`config.mk`:
```
export PLATFORM = asap7
export DESIGN_NAME = soc_cpu_1_oci_dct_packer
export DESIGN_NICKNAME = d
export VERILOG_FILES = /design/src/rtl/soc_cpu_1_oci_dct_packer.sv
export SDC_FILE = /design/constraint.sdc
export NUM_CORES = 1
export LEC_CHECK = 0
export ABC_AREA = 1
export ABC_CLOCK_PERIOD_IN_PS = 660
export BUFFER_PORTS_ARGS = -buffer_cell BUFx2_ASAP7_75t_R
export CORE_UTILIZATION = 32
export CORNER = BC
export DETAILED_ROUTE_END_ITERATION = 16
export PLACE_DENSITY_LB_ADDON = 0.1
export SKIP_CTS_REPAIR_TIMING = 1
export SYNTH_ARGS = -nofsm -noshare
export SYNTH_HDL_FRONTEND = slang
export SYNTH_SLANG_ARGS = --single-unit
export TNS_END_PERCENT = 1
```
`constraint.sdc`:
```
# times in ps, capacitances in fF
create_clock -name clk -period 660 [get_ports clk]
set_input_delay 132 -clock clk [delete_from_list [all_inputs] [get_ports clk]]
set_output_delay 132 -clock clk [all_outputs]
set_load 3 [all_outputs]
```
`src/rtl/soc_cpu_1_oci_dct_packer.sv`:
```
// Packs 2-bit trace frames into 15-slot capture words and hands them to the trace sink.
// Also sequences the end-of-test flush and reports when the captured trace has drained.
module soc_cpu_1_oci_dct_packer (
    input  logic        clk,
    input  logic        reset_n,
    input  logic        frame_valid,
    input  logic [1:0]  frame_data,
    input  logic        test_ending,
    output logic [29:0] dct_buffer,
    output logic [3:0]  dct_count,
    output logic        word_valid,
    input  logic        word_ready,
    output logic [29:0] word_data,
    output logic [3:0]  word_count,
    output logic        overflow,
    output logic        test_has_ended
);

    logic        flushing;
    logic        out_free;
    logic        launch;
    logic        accept;
    logic        append;
    logic        drop;
    logic [29:0] buf_next;
    logic [3:0]  cnt_next;

    assign out_free = !word_valid || word_ready;
    assign launch   = ((dct_count == 4'd15) || (flushing && (dct_count != 4'd0))) && out_free;
    assign accept   = word_valid && word_ready;
    // The cycle that first sees test_ending already ignores incoming frames.
    assign append   = frame_valid && !flushing && !test_ending;

    always_comb begin
        buf_next = launch ? 30'd0 : dct_buffer;
        cnt_next = launch ? 4'd0  : dct_count;
        drop     = 1'b0;
        if (append) begin
            if (cnt_next != 4'd15) begin
                buf_next[{cnt_next, 1'b0} +: 2] = frame_data;
                cnt_next = cnt_next + 4'd1;
            end else begin
                drop = 1'b1;
            end
        end
    end

    always_ff @(posedge clk or negedge reset_n) begin
        if (!reset_n) begin
            dct_buffer     <= '0;
            dct_count      <= '0;
            word_valid     <= 1'b0;
            word_data      <= '0;
            word_count     <= '0;
            overflow       <= 1'b0;
            test_has_ended <= 1'b0;
            flushing       <= 1'b0;
        end else begin
            // A launch refills the output register even when the old word is accepted now.
            if (launch) begin
                word_data  <= dct_buffer;
                word_count <= dct_count;
                word_valid <= 1'b1;
            end else if (accept) begin
                word_valid <= 1'b0;
            end
            dct_buffer <= buf_next;
            dct_count  <= cnt_next;
            if (drop)
                overflow <= 1'b1;
            if (test_ending)
                flushing <= 1'b1;
            if (flushing && (dct_count == 4'd0) && !word_valid)
                test_has_ended <= 1'b1;
        end
    end

endmodule
```
==> flow_summary_export.csv, run 1 <==
group,metric,value,unit
min_path,hp-start,"test_has_ended",
critical_path,crit_path_top_delay_cell,"DFFASRHQNx1",
critical_path,critPathLaunchType,"flop",
routing,antenna_left,0,
finish,syn2layout_area_growth,21.6,%
timing,finalSetupViolCount,0,
power,power_frac_seq,37.2,%
cts,clock_path_buffers,2,
yosys,synth-seq-cells,72,
cts,cts_tree,"built",
status,status,"complete, no violations",
critical_path,critical_path.cell_chain,"NOR2x2, NAND2x2, AOI21x1, BUFx6f, INVx2, OAI21x1, AO21x1, NOR2x1, NAND2x1, NAND2x2",
critical_path,arrival,464,ps
power,ir_drop,1640,uV
routing,viasPerCell,5.66,
timing,slew_headroom,13.4,%
yosys,yosysUniqueCellTypes,25,
timing,tightest_slew,277,ps
yosys,synth_area,57.0,um^2
yosys,ys_warn_count,1,
cts,cts_inserted_buffers,9,
timing,rsz0062_at_grt,"no",
yosys,postSynthAreaPerCell,0.135,um^2
routing,wl,1150,um
placed_design,dpl_cell_area,67.4,um^2
cts,clk_pin_slew,18,ps
yosys,yosys-top-cells-area,"DFFASRHQNx1, NOR2x1, NAND2x1",
yosys,ys_seq_area_share,47.9,%
critical_path,cp.depth,10,
finish,drive_gt1_share,19.8,%
critical_path,r2r_setup_slack,230,ps
routing,drt_iter0_drc,57,
power,p_leak,31.6,nW
critical_path,crit_path_frequent_cell,"NAND2x2",
critical_path,worst-r2r-cell-count,10,
placed_design,io_buffers,77,
die,initial_core_util,32.4,%
critical_path,reg2reg_from,"dct_count[2]",
critical_path,crit_family,"simple AND/OR/NAND/NOR gates",
critical_path,crit_buf_inv,2,
finish,diodes,0,
timing,final_hold_viol_count,0,
critical_path,crit_type,"reg2reg",
routing,wl_per_cell,1.71,um
cts,ctsHtreeMaxLevel,3,
critical_path,crit_start,"dct_count[2]",
cts,cts_root_buffer,"BUFx4",
die,io_pins,78,
timing,finalCriticalPeriod,430,ps
global_route,grt_usage,6.20,%
power,share_comb_of_total_power,35.1,%
critical_path,cp_slowest_stage_delay,76,ps
timing,clock-skew-final,3.45,ps
yosys,synthCells,422,
job,maxCapViolCount,0,
cts,clk_latency,48,ps
routing,post-route-drc-count,0,
yosys,synth.top_cell.area_share,47.9,%
placed_design,place_congestion,0.542,
power,powerDensity,6630,nW/um^2
placed_design,place_hpwl,833,um
die,die-width,15.3,um
timing,whs,37.7,ps
critical_path,endpoint_kind,"flop",
critical_path,cp_max_fo,101,
critical_path,critPathCapture,"dct_buffer[23]",
min_path,hp-class,"reg2reg",
cts,cts_num_sinks,72,
global_route,grt.overflow.total,0,
power,intPower,282,uW
timing,fin_setup_tns,0,ps
routing,first_pass_iters,3,
timing,max_freq,2320,MHz
timing,slew_violations,0,
finish,num-nets-final,574,
die,dieHeight,15.3,um
global_route,grt_pass1_wl,1800,um
die,dieArea,235,um^2
global_route,grt_pass1_vias,3518,
global_route,grt_max_degree,102,
power,p_clk_share,27.7,%
yosys,synth_area_leader_cell,"DFFASRHQNx1",
finish,fin_area,69.3,um^2
routing,vias,3795,
die,core_area,176,um^2
critical_path,regToRegEndpoint,"dct_buffer[23]",
power,netSwitchingFraction,38.7,%
power,power,460,uW
timing,fin_crit_sh,65.2,%
die,row_count,49,
power,switching_power,178,uW
critical_path,crit_required,693,ps
[cells in the mapped netlist, drive strengths merged]
cell type	instances
AOI22	1
BUF	16
NAND2	54
OA21	1
NOR3	6
XOR2	2
AOI21	5
OR2	2
INV	89
OR4	2
DFFASRHQN	72
NAND3	9
AO21	45
OAI21	30
AND4	1
AND2	1
TIEHI	1
AND3	3
NOR2	82
[routing by layer]
metal | GRT usage [%] | up-vias | wire [um]
M1 | - | 1488 | -
M2 | 14.6 | 2111 | 491
M3 | 11.5 | 146 | 542
M4 | 1.98 | 50 | 69
M5 | 2.48 | 0 | 43
M6 | 0 | 0 | 0
M7 | 0 | - | 0
[how the worst min path moves through the flow]
stage | slack, ps | end | cells after the start
CTS | 38 | test_has_ended | 1
finish | 38 | test_has_ended | 1
global placement | 37 | test_has_ended | 1
detailed placement | 38 | test_has_ended | 1
global route | 40 | test_has_ended | 1
floorplan | 36 | test_has_ended | 1
[through the flow]
step / utilization (%) / setup WS (ps) / instances
6_report: 39.4 / 230 / 670
5_1_grt: 39.4 / 231 / 670
2_1_floorplan: - / 339 / 493
3_5_place_dp: 38.3 / 255 / 654
3_3_place_gp: 38.3 / 259 / 654
4_1_cts: 39.4 / 290 / 670
[registers in the layout (all words and copies together) (netlist names)]
name,flops
dct_buffer,30
word_data,30
dct_count,4
word_count,4
flushing,1
overflow,1
test_has_ended,1
word_valid,1
[power groups by stage]
stage / sequential [mW] / combinational, mW / clock, mW
6_report: 0.171 / 0.161 / 0.127
5_1_grt: 0.173 / 0.170 / 0.135
4_1_cts: 0.171 / 0.163 / 0.130
3_5_place_dp: 0.174 / 0.162 / 0
3_3_place_gp: 0.174 / 0.162 / 0
2_1_floorplan: 0.170 / 0.126 / 0
[cell type report]
| type | count | area, um^2 |
|---|---|---|
| well taps | 98 | 2.86 |
| clock buffers | 15 | 1.87 |
| fillers | 952 | 106 |
| clock inverters | 1 | 0.0875 |
| flip-flops and latches | 72 | 27.3 |
| repair buffers | 79 | 5.85 |
| multi-input cells | 244 | 24.2 |
| tie cells | 72 | 3.15 |
| inverters | 89 | 3.97 |
[layout by cell type, fill, tap and decap left out, types with 2 or more instances in the layout]
cell | synthesis | layout
NAND2x1 | 48 | 48
XOR2x2 | 2 | 2
BUFx2 | 12 | 78
INVx2 | 2 | 2
DFFASRHQNx1 | 72 | 72
NOR3x1 | 6 | 6
BUFx4 | 0 | 9
NOR2x1 | 79 | 79
OAI21x1 | 30 | 30
AO21x1 | 45 | 45
INVx4 | 1 | 2
TIEHIx1 | 1 | 72
NAND2x2 | 6 | 6
NAND3x1 | 9 | 9
NOR2x2 | 3 | 3
INVx1 | 86 | 86
AOI21x1 | 5 | 5
BUFx8 | 0 | 5
AND3x1 | 3 | 3
OR2x2 | 2 | 2
OR4x1 | 2 | 2
[kinds of logic after synthesis]
family / Yosys count / synth area share (%)
AOI/OAI and AO/OA: 82 / 14.5
xor gates and xnor gates: 2 / 0.563
buffers and inverters: 105 / 9.47
DFF: 72 / 47.9
other: 1 / 0.0768
and+or+nand+nor: 160 / 27.5
Note: power is estimated with default switching activity, not from simulation.
==> inputs of run 2 (changes only) <==
--- a/config.mk
+++ b/config.mk
@@ -6,7 +6,7 @@
 export NUM_CORES = 1
 export LEC_CHECK = 0
 export ABC_AREA = 1
-export ABC_CLOCK_PERIOD_IN_PS = 660
+export ABC_CLOCK_PERIOD_IN_PS = 416
 export BUFFER_PORTS_ARGS = -buffer_cell BUFx2_ASAP7_75t_R
 export CORE_UTILIZATION = 32
 export CORNER = BC
==> constraint.sdc (replaced) <==
# times in ps, capacitances in fF
create_clock -name clk -period 416 [get_ports clk]
set_input_delay 83.2 -clock clk [delete_from_list [all_inputs] [get_ports clk]]
set_output_delay 83.2 -clock clk [all_outputs]
set_load 3 [all_outputs]
==> run 2 against run 1 <==
Sequential power grew 58%. Clock skew is 0.60 ps lower. Fmax grew 37%. Hold slack gained 0.77 ps. Global-route usage is essentially flat. Largest cell class unchanged.
==> flow_summary_export.csv, run 2 (synthesis results as in run 1) <==
group,metric,value,unit
timing,setup_ws,101,ps
finish,nFillCells,953,
routing,drt_iter0_drc,67,
cts,cts_root_buffer,"BUFx4",
die,dieArea,235,um^2
die,row_count,49,
finish,drive_gt1_share,19.8,%
cts,cts_tree,"built",
finish,syn2layout_area_growth,21.3,%
timing,finalCriticalPeriod,315,ps
critical_path,crit_required,450,ps
finish,reg_top3,"dct_buffer (30), word_data (30)",
timing,max_freq,3180,MHz
critical_path,crit_path_top_delay_cell,"DFFASRHQNx1",
cts,cts_num_sinks,72,
routing,wl,1130,um
placed_design,io_buffers,77,
global_route,grt_max_degree,95,
timing,slew_violations,0,
timing,clock-skew-final,2.85,ps
timing,final_hold_viol_count,0,
critical_path,critical_path.cell_chain,"NOR2x2, NAND2x2, AOI21x1, BUFx6f, NOR2x1, OAI21x1, NAND2x1",
die,io_pins,78,
timing,fin_setup_tns,0,ps
global_route,grt_pass1_wl,1800,um
critical_path,cp_slowest_stage_delay,76,ps
cts,clock_path_buffers,2,
cts,clk_pin_slew,17,ps
finish,num-nets-final,574,
power,ir_drop,3120,uV
finish,layout_commonest_cell,"INVx1",
die,die-width,15.3,um
critical_path,crit_type,"reg2reg",
routing,first_pass_iters,3,
min_path,hp-class,"reg2reg",
status,status,"complete, no violations",
routing,viasPerCell,5.60,
power,powerDensity,10200,nW/um^2
timing,finalSetupViolCount,0,
cts,cts_inserted_buffers,9,
placed_design,place_ws,104,ps
cts,ctsHtreeMaxLevel,3,
critical_path,cp_max_fo,94,
critical_path,endpoint_kind,"flop",
finish,diodes,0,
timing,fin_crit_sh,75.6,%
timing,slew_headroom,30.8,%
die,dieHeight,15.3,um
timing,whs,38.5,ps
power,p_leak,31.4,nW
finish,multi_input_area,24.2,um^2
routing,post-route-drc-count,0,
routing,vias,3749,
global_route,grt_usage,6.17,%
timing,tightest_slew,221,ps
die,core_area,176,um^2
routing,wl_per_cell,1.69,um
cts,clk_latency,47,ps
critical_path,crit_buf_inv,1,
routing,antenna_left,0,
placed_design,place_hpwl,830,um
critical_path,arrival,348,ps
timing,rsz0062_at_grt,"no",
job,maxCapViolCount,0,
critical_path,critPathLaunchType,"flop",
die,initial_core_util,32.4,%
global_route,grt_pass1_vias,3639,
placed_design,place_congestion,0.544,
finish,mostFrequentLayoutCells,"INVx1, BUFx2, NOR2x1",
global_route,grt.overflow.total,0,
finish,seqCellArea,27.3,um^2
critical_path,crit_family,"simple AND/OR/NAND/NOR gates",
==> run 2: changes by cell type in the layout (fill, tap and decap cells not counted) <==
cell / change
BUFx6f: +1
BUFx3: -1
INVx4: -1
BUFx8: -4
BUFx2: +2
INVx3: +2
BUFx12: +1
==> run 2: power by group <==
group	switching [mW]	internal, mW	leakage [nW]
Clock	0.0915	0.0900	1.29
Combinational	0.156	0.0995	22.7
Sequential	0.0341	0.237	7.43
==> run 2: worst reg2reg max path, stage by stage (launching register included) <==
cell	delay, ps
DFFASRHQNx1	76
NOR2x2	25
NAND2x2	16
AOI21x1	30
BUFx6f	42
NOR2x1	87
OAI21x1	14
NAND2x1	11
==> run 2: metrics by stage <==
step / util [%] / power [mW] / cell area (um^2) / instances
final: 39.3 / 0.708 / 69.1 / 670
after global routing: 39.3 / 0.737 / 69.1 / 670
after CTS: 39.3 / 0.716 / 69.1 / 670
after detailed placement: 38.4 / 0.534 / 67.4 / 654
after global placement: 38.4 / 0.533 / 67.4 / 654
after floorplan: - / 0.470 / 60.1 / 493
==> run 2: routing by layer <==
layer / routed length [um] / part of all wire (%) / GRT usage (%) / vias to the layer above
M4: 71 / 6.3 / 2.49 / 51
M7: 0 / 0 / 0 / -
M2: 483 / 43 / 14.1 / 2073
M5: 39 / 3.4 / 1.98 / 0
M1: - / - / - / 1488
M6: 0 / 0 / 0 / 0
M3: 539 / 48 / 11.8 / 137
==> run 2: cell type report <==
type / instances / area share [%]
timing repair buffer: 79 / 8.54
clock inverter: 2 / 0.211
sequential: 72 / 39.5
tap: 98 / 4.14
clock buffer: 14 / 2.24
multi-input combinational: 244 / 35.1
tie: 72 / 4.56
inverter: 89 / 5.74
==> run 2: worst paths after layout <==
kind	depth (start not counted)	startpoint	end	slack (ps)
setup / recovery	7	dct_count[2]	dct_buffer[6]	101
hold / removal	1	test_has_ended	test_has_ended	38
setup reg to reg	7	dct_count[2]	dct_buffer[6]	101
hold reg to reg	1	test_has_ended	test_has_ended	38
max in group asynchronous	2	reset_n	dct_buffer[20]	285
min in group asynchronous	1	reset_n	word_data[13]	57
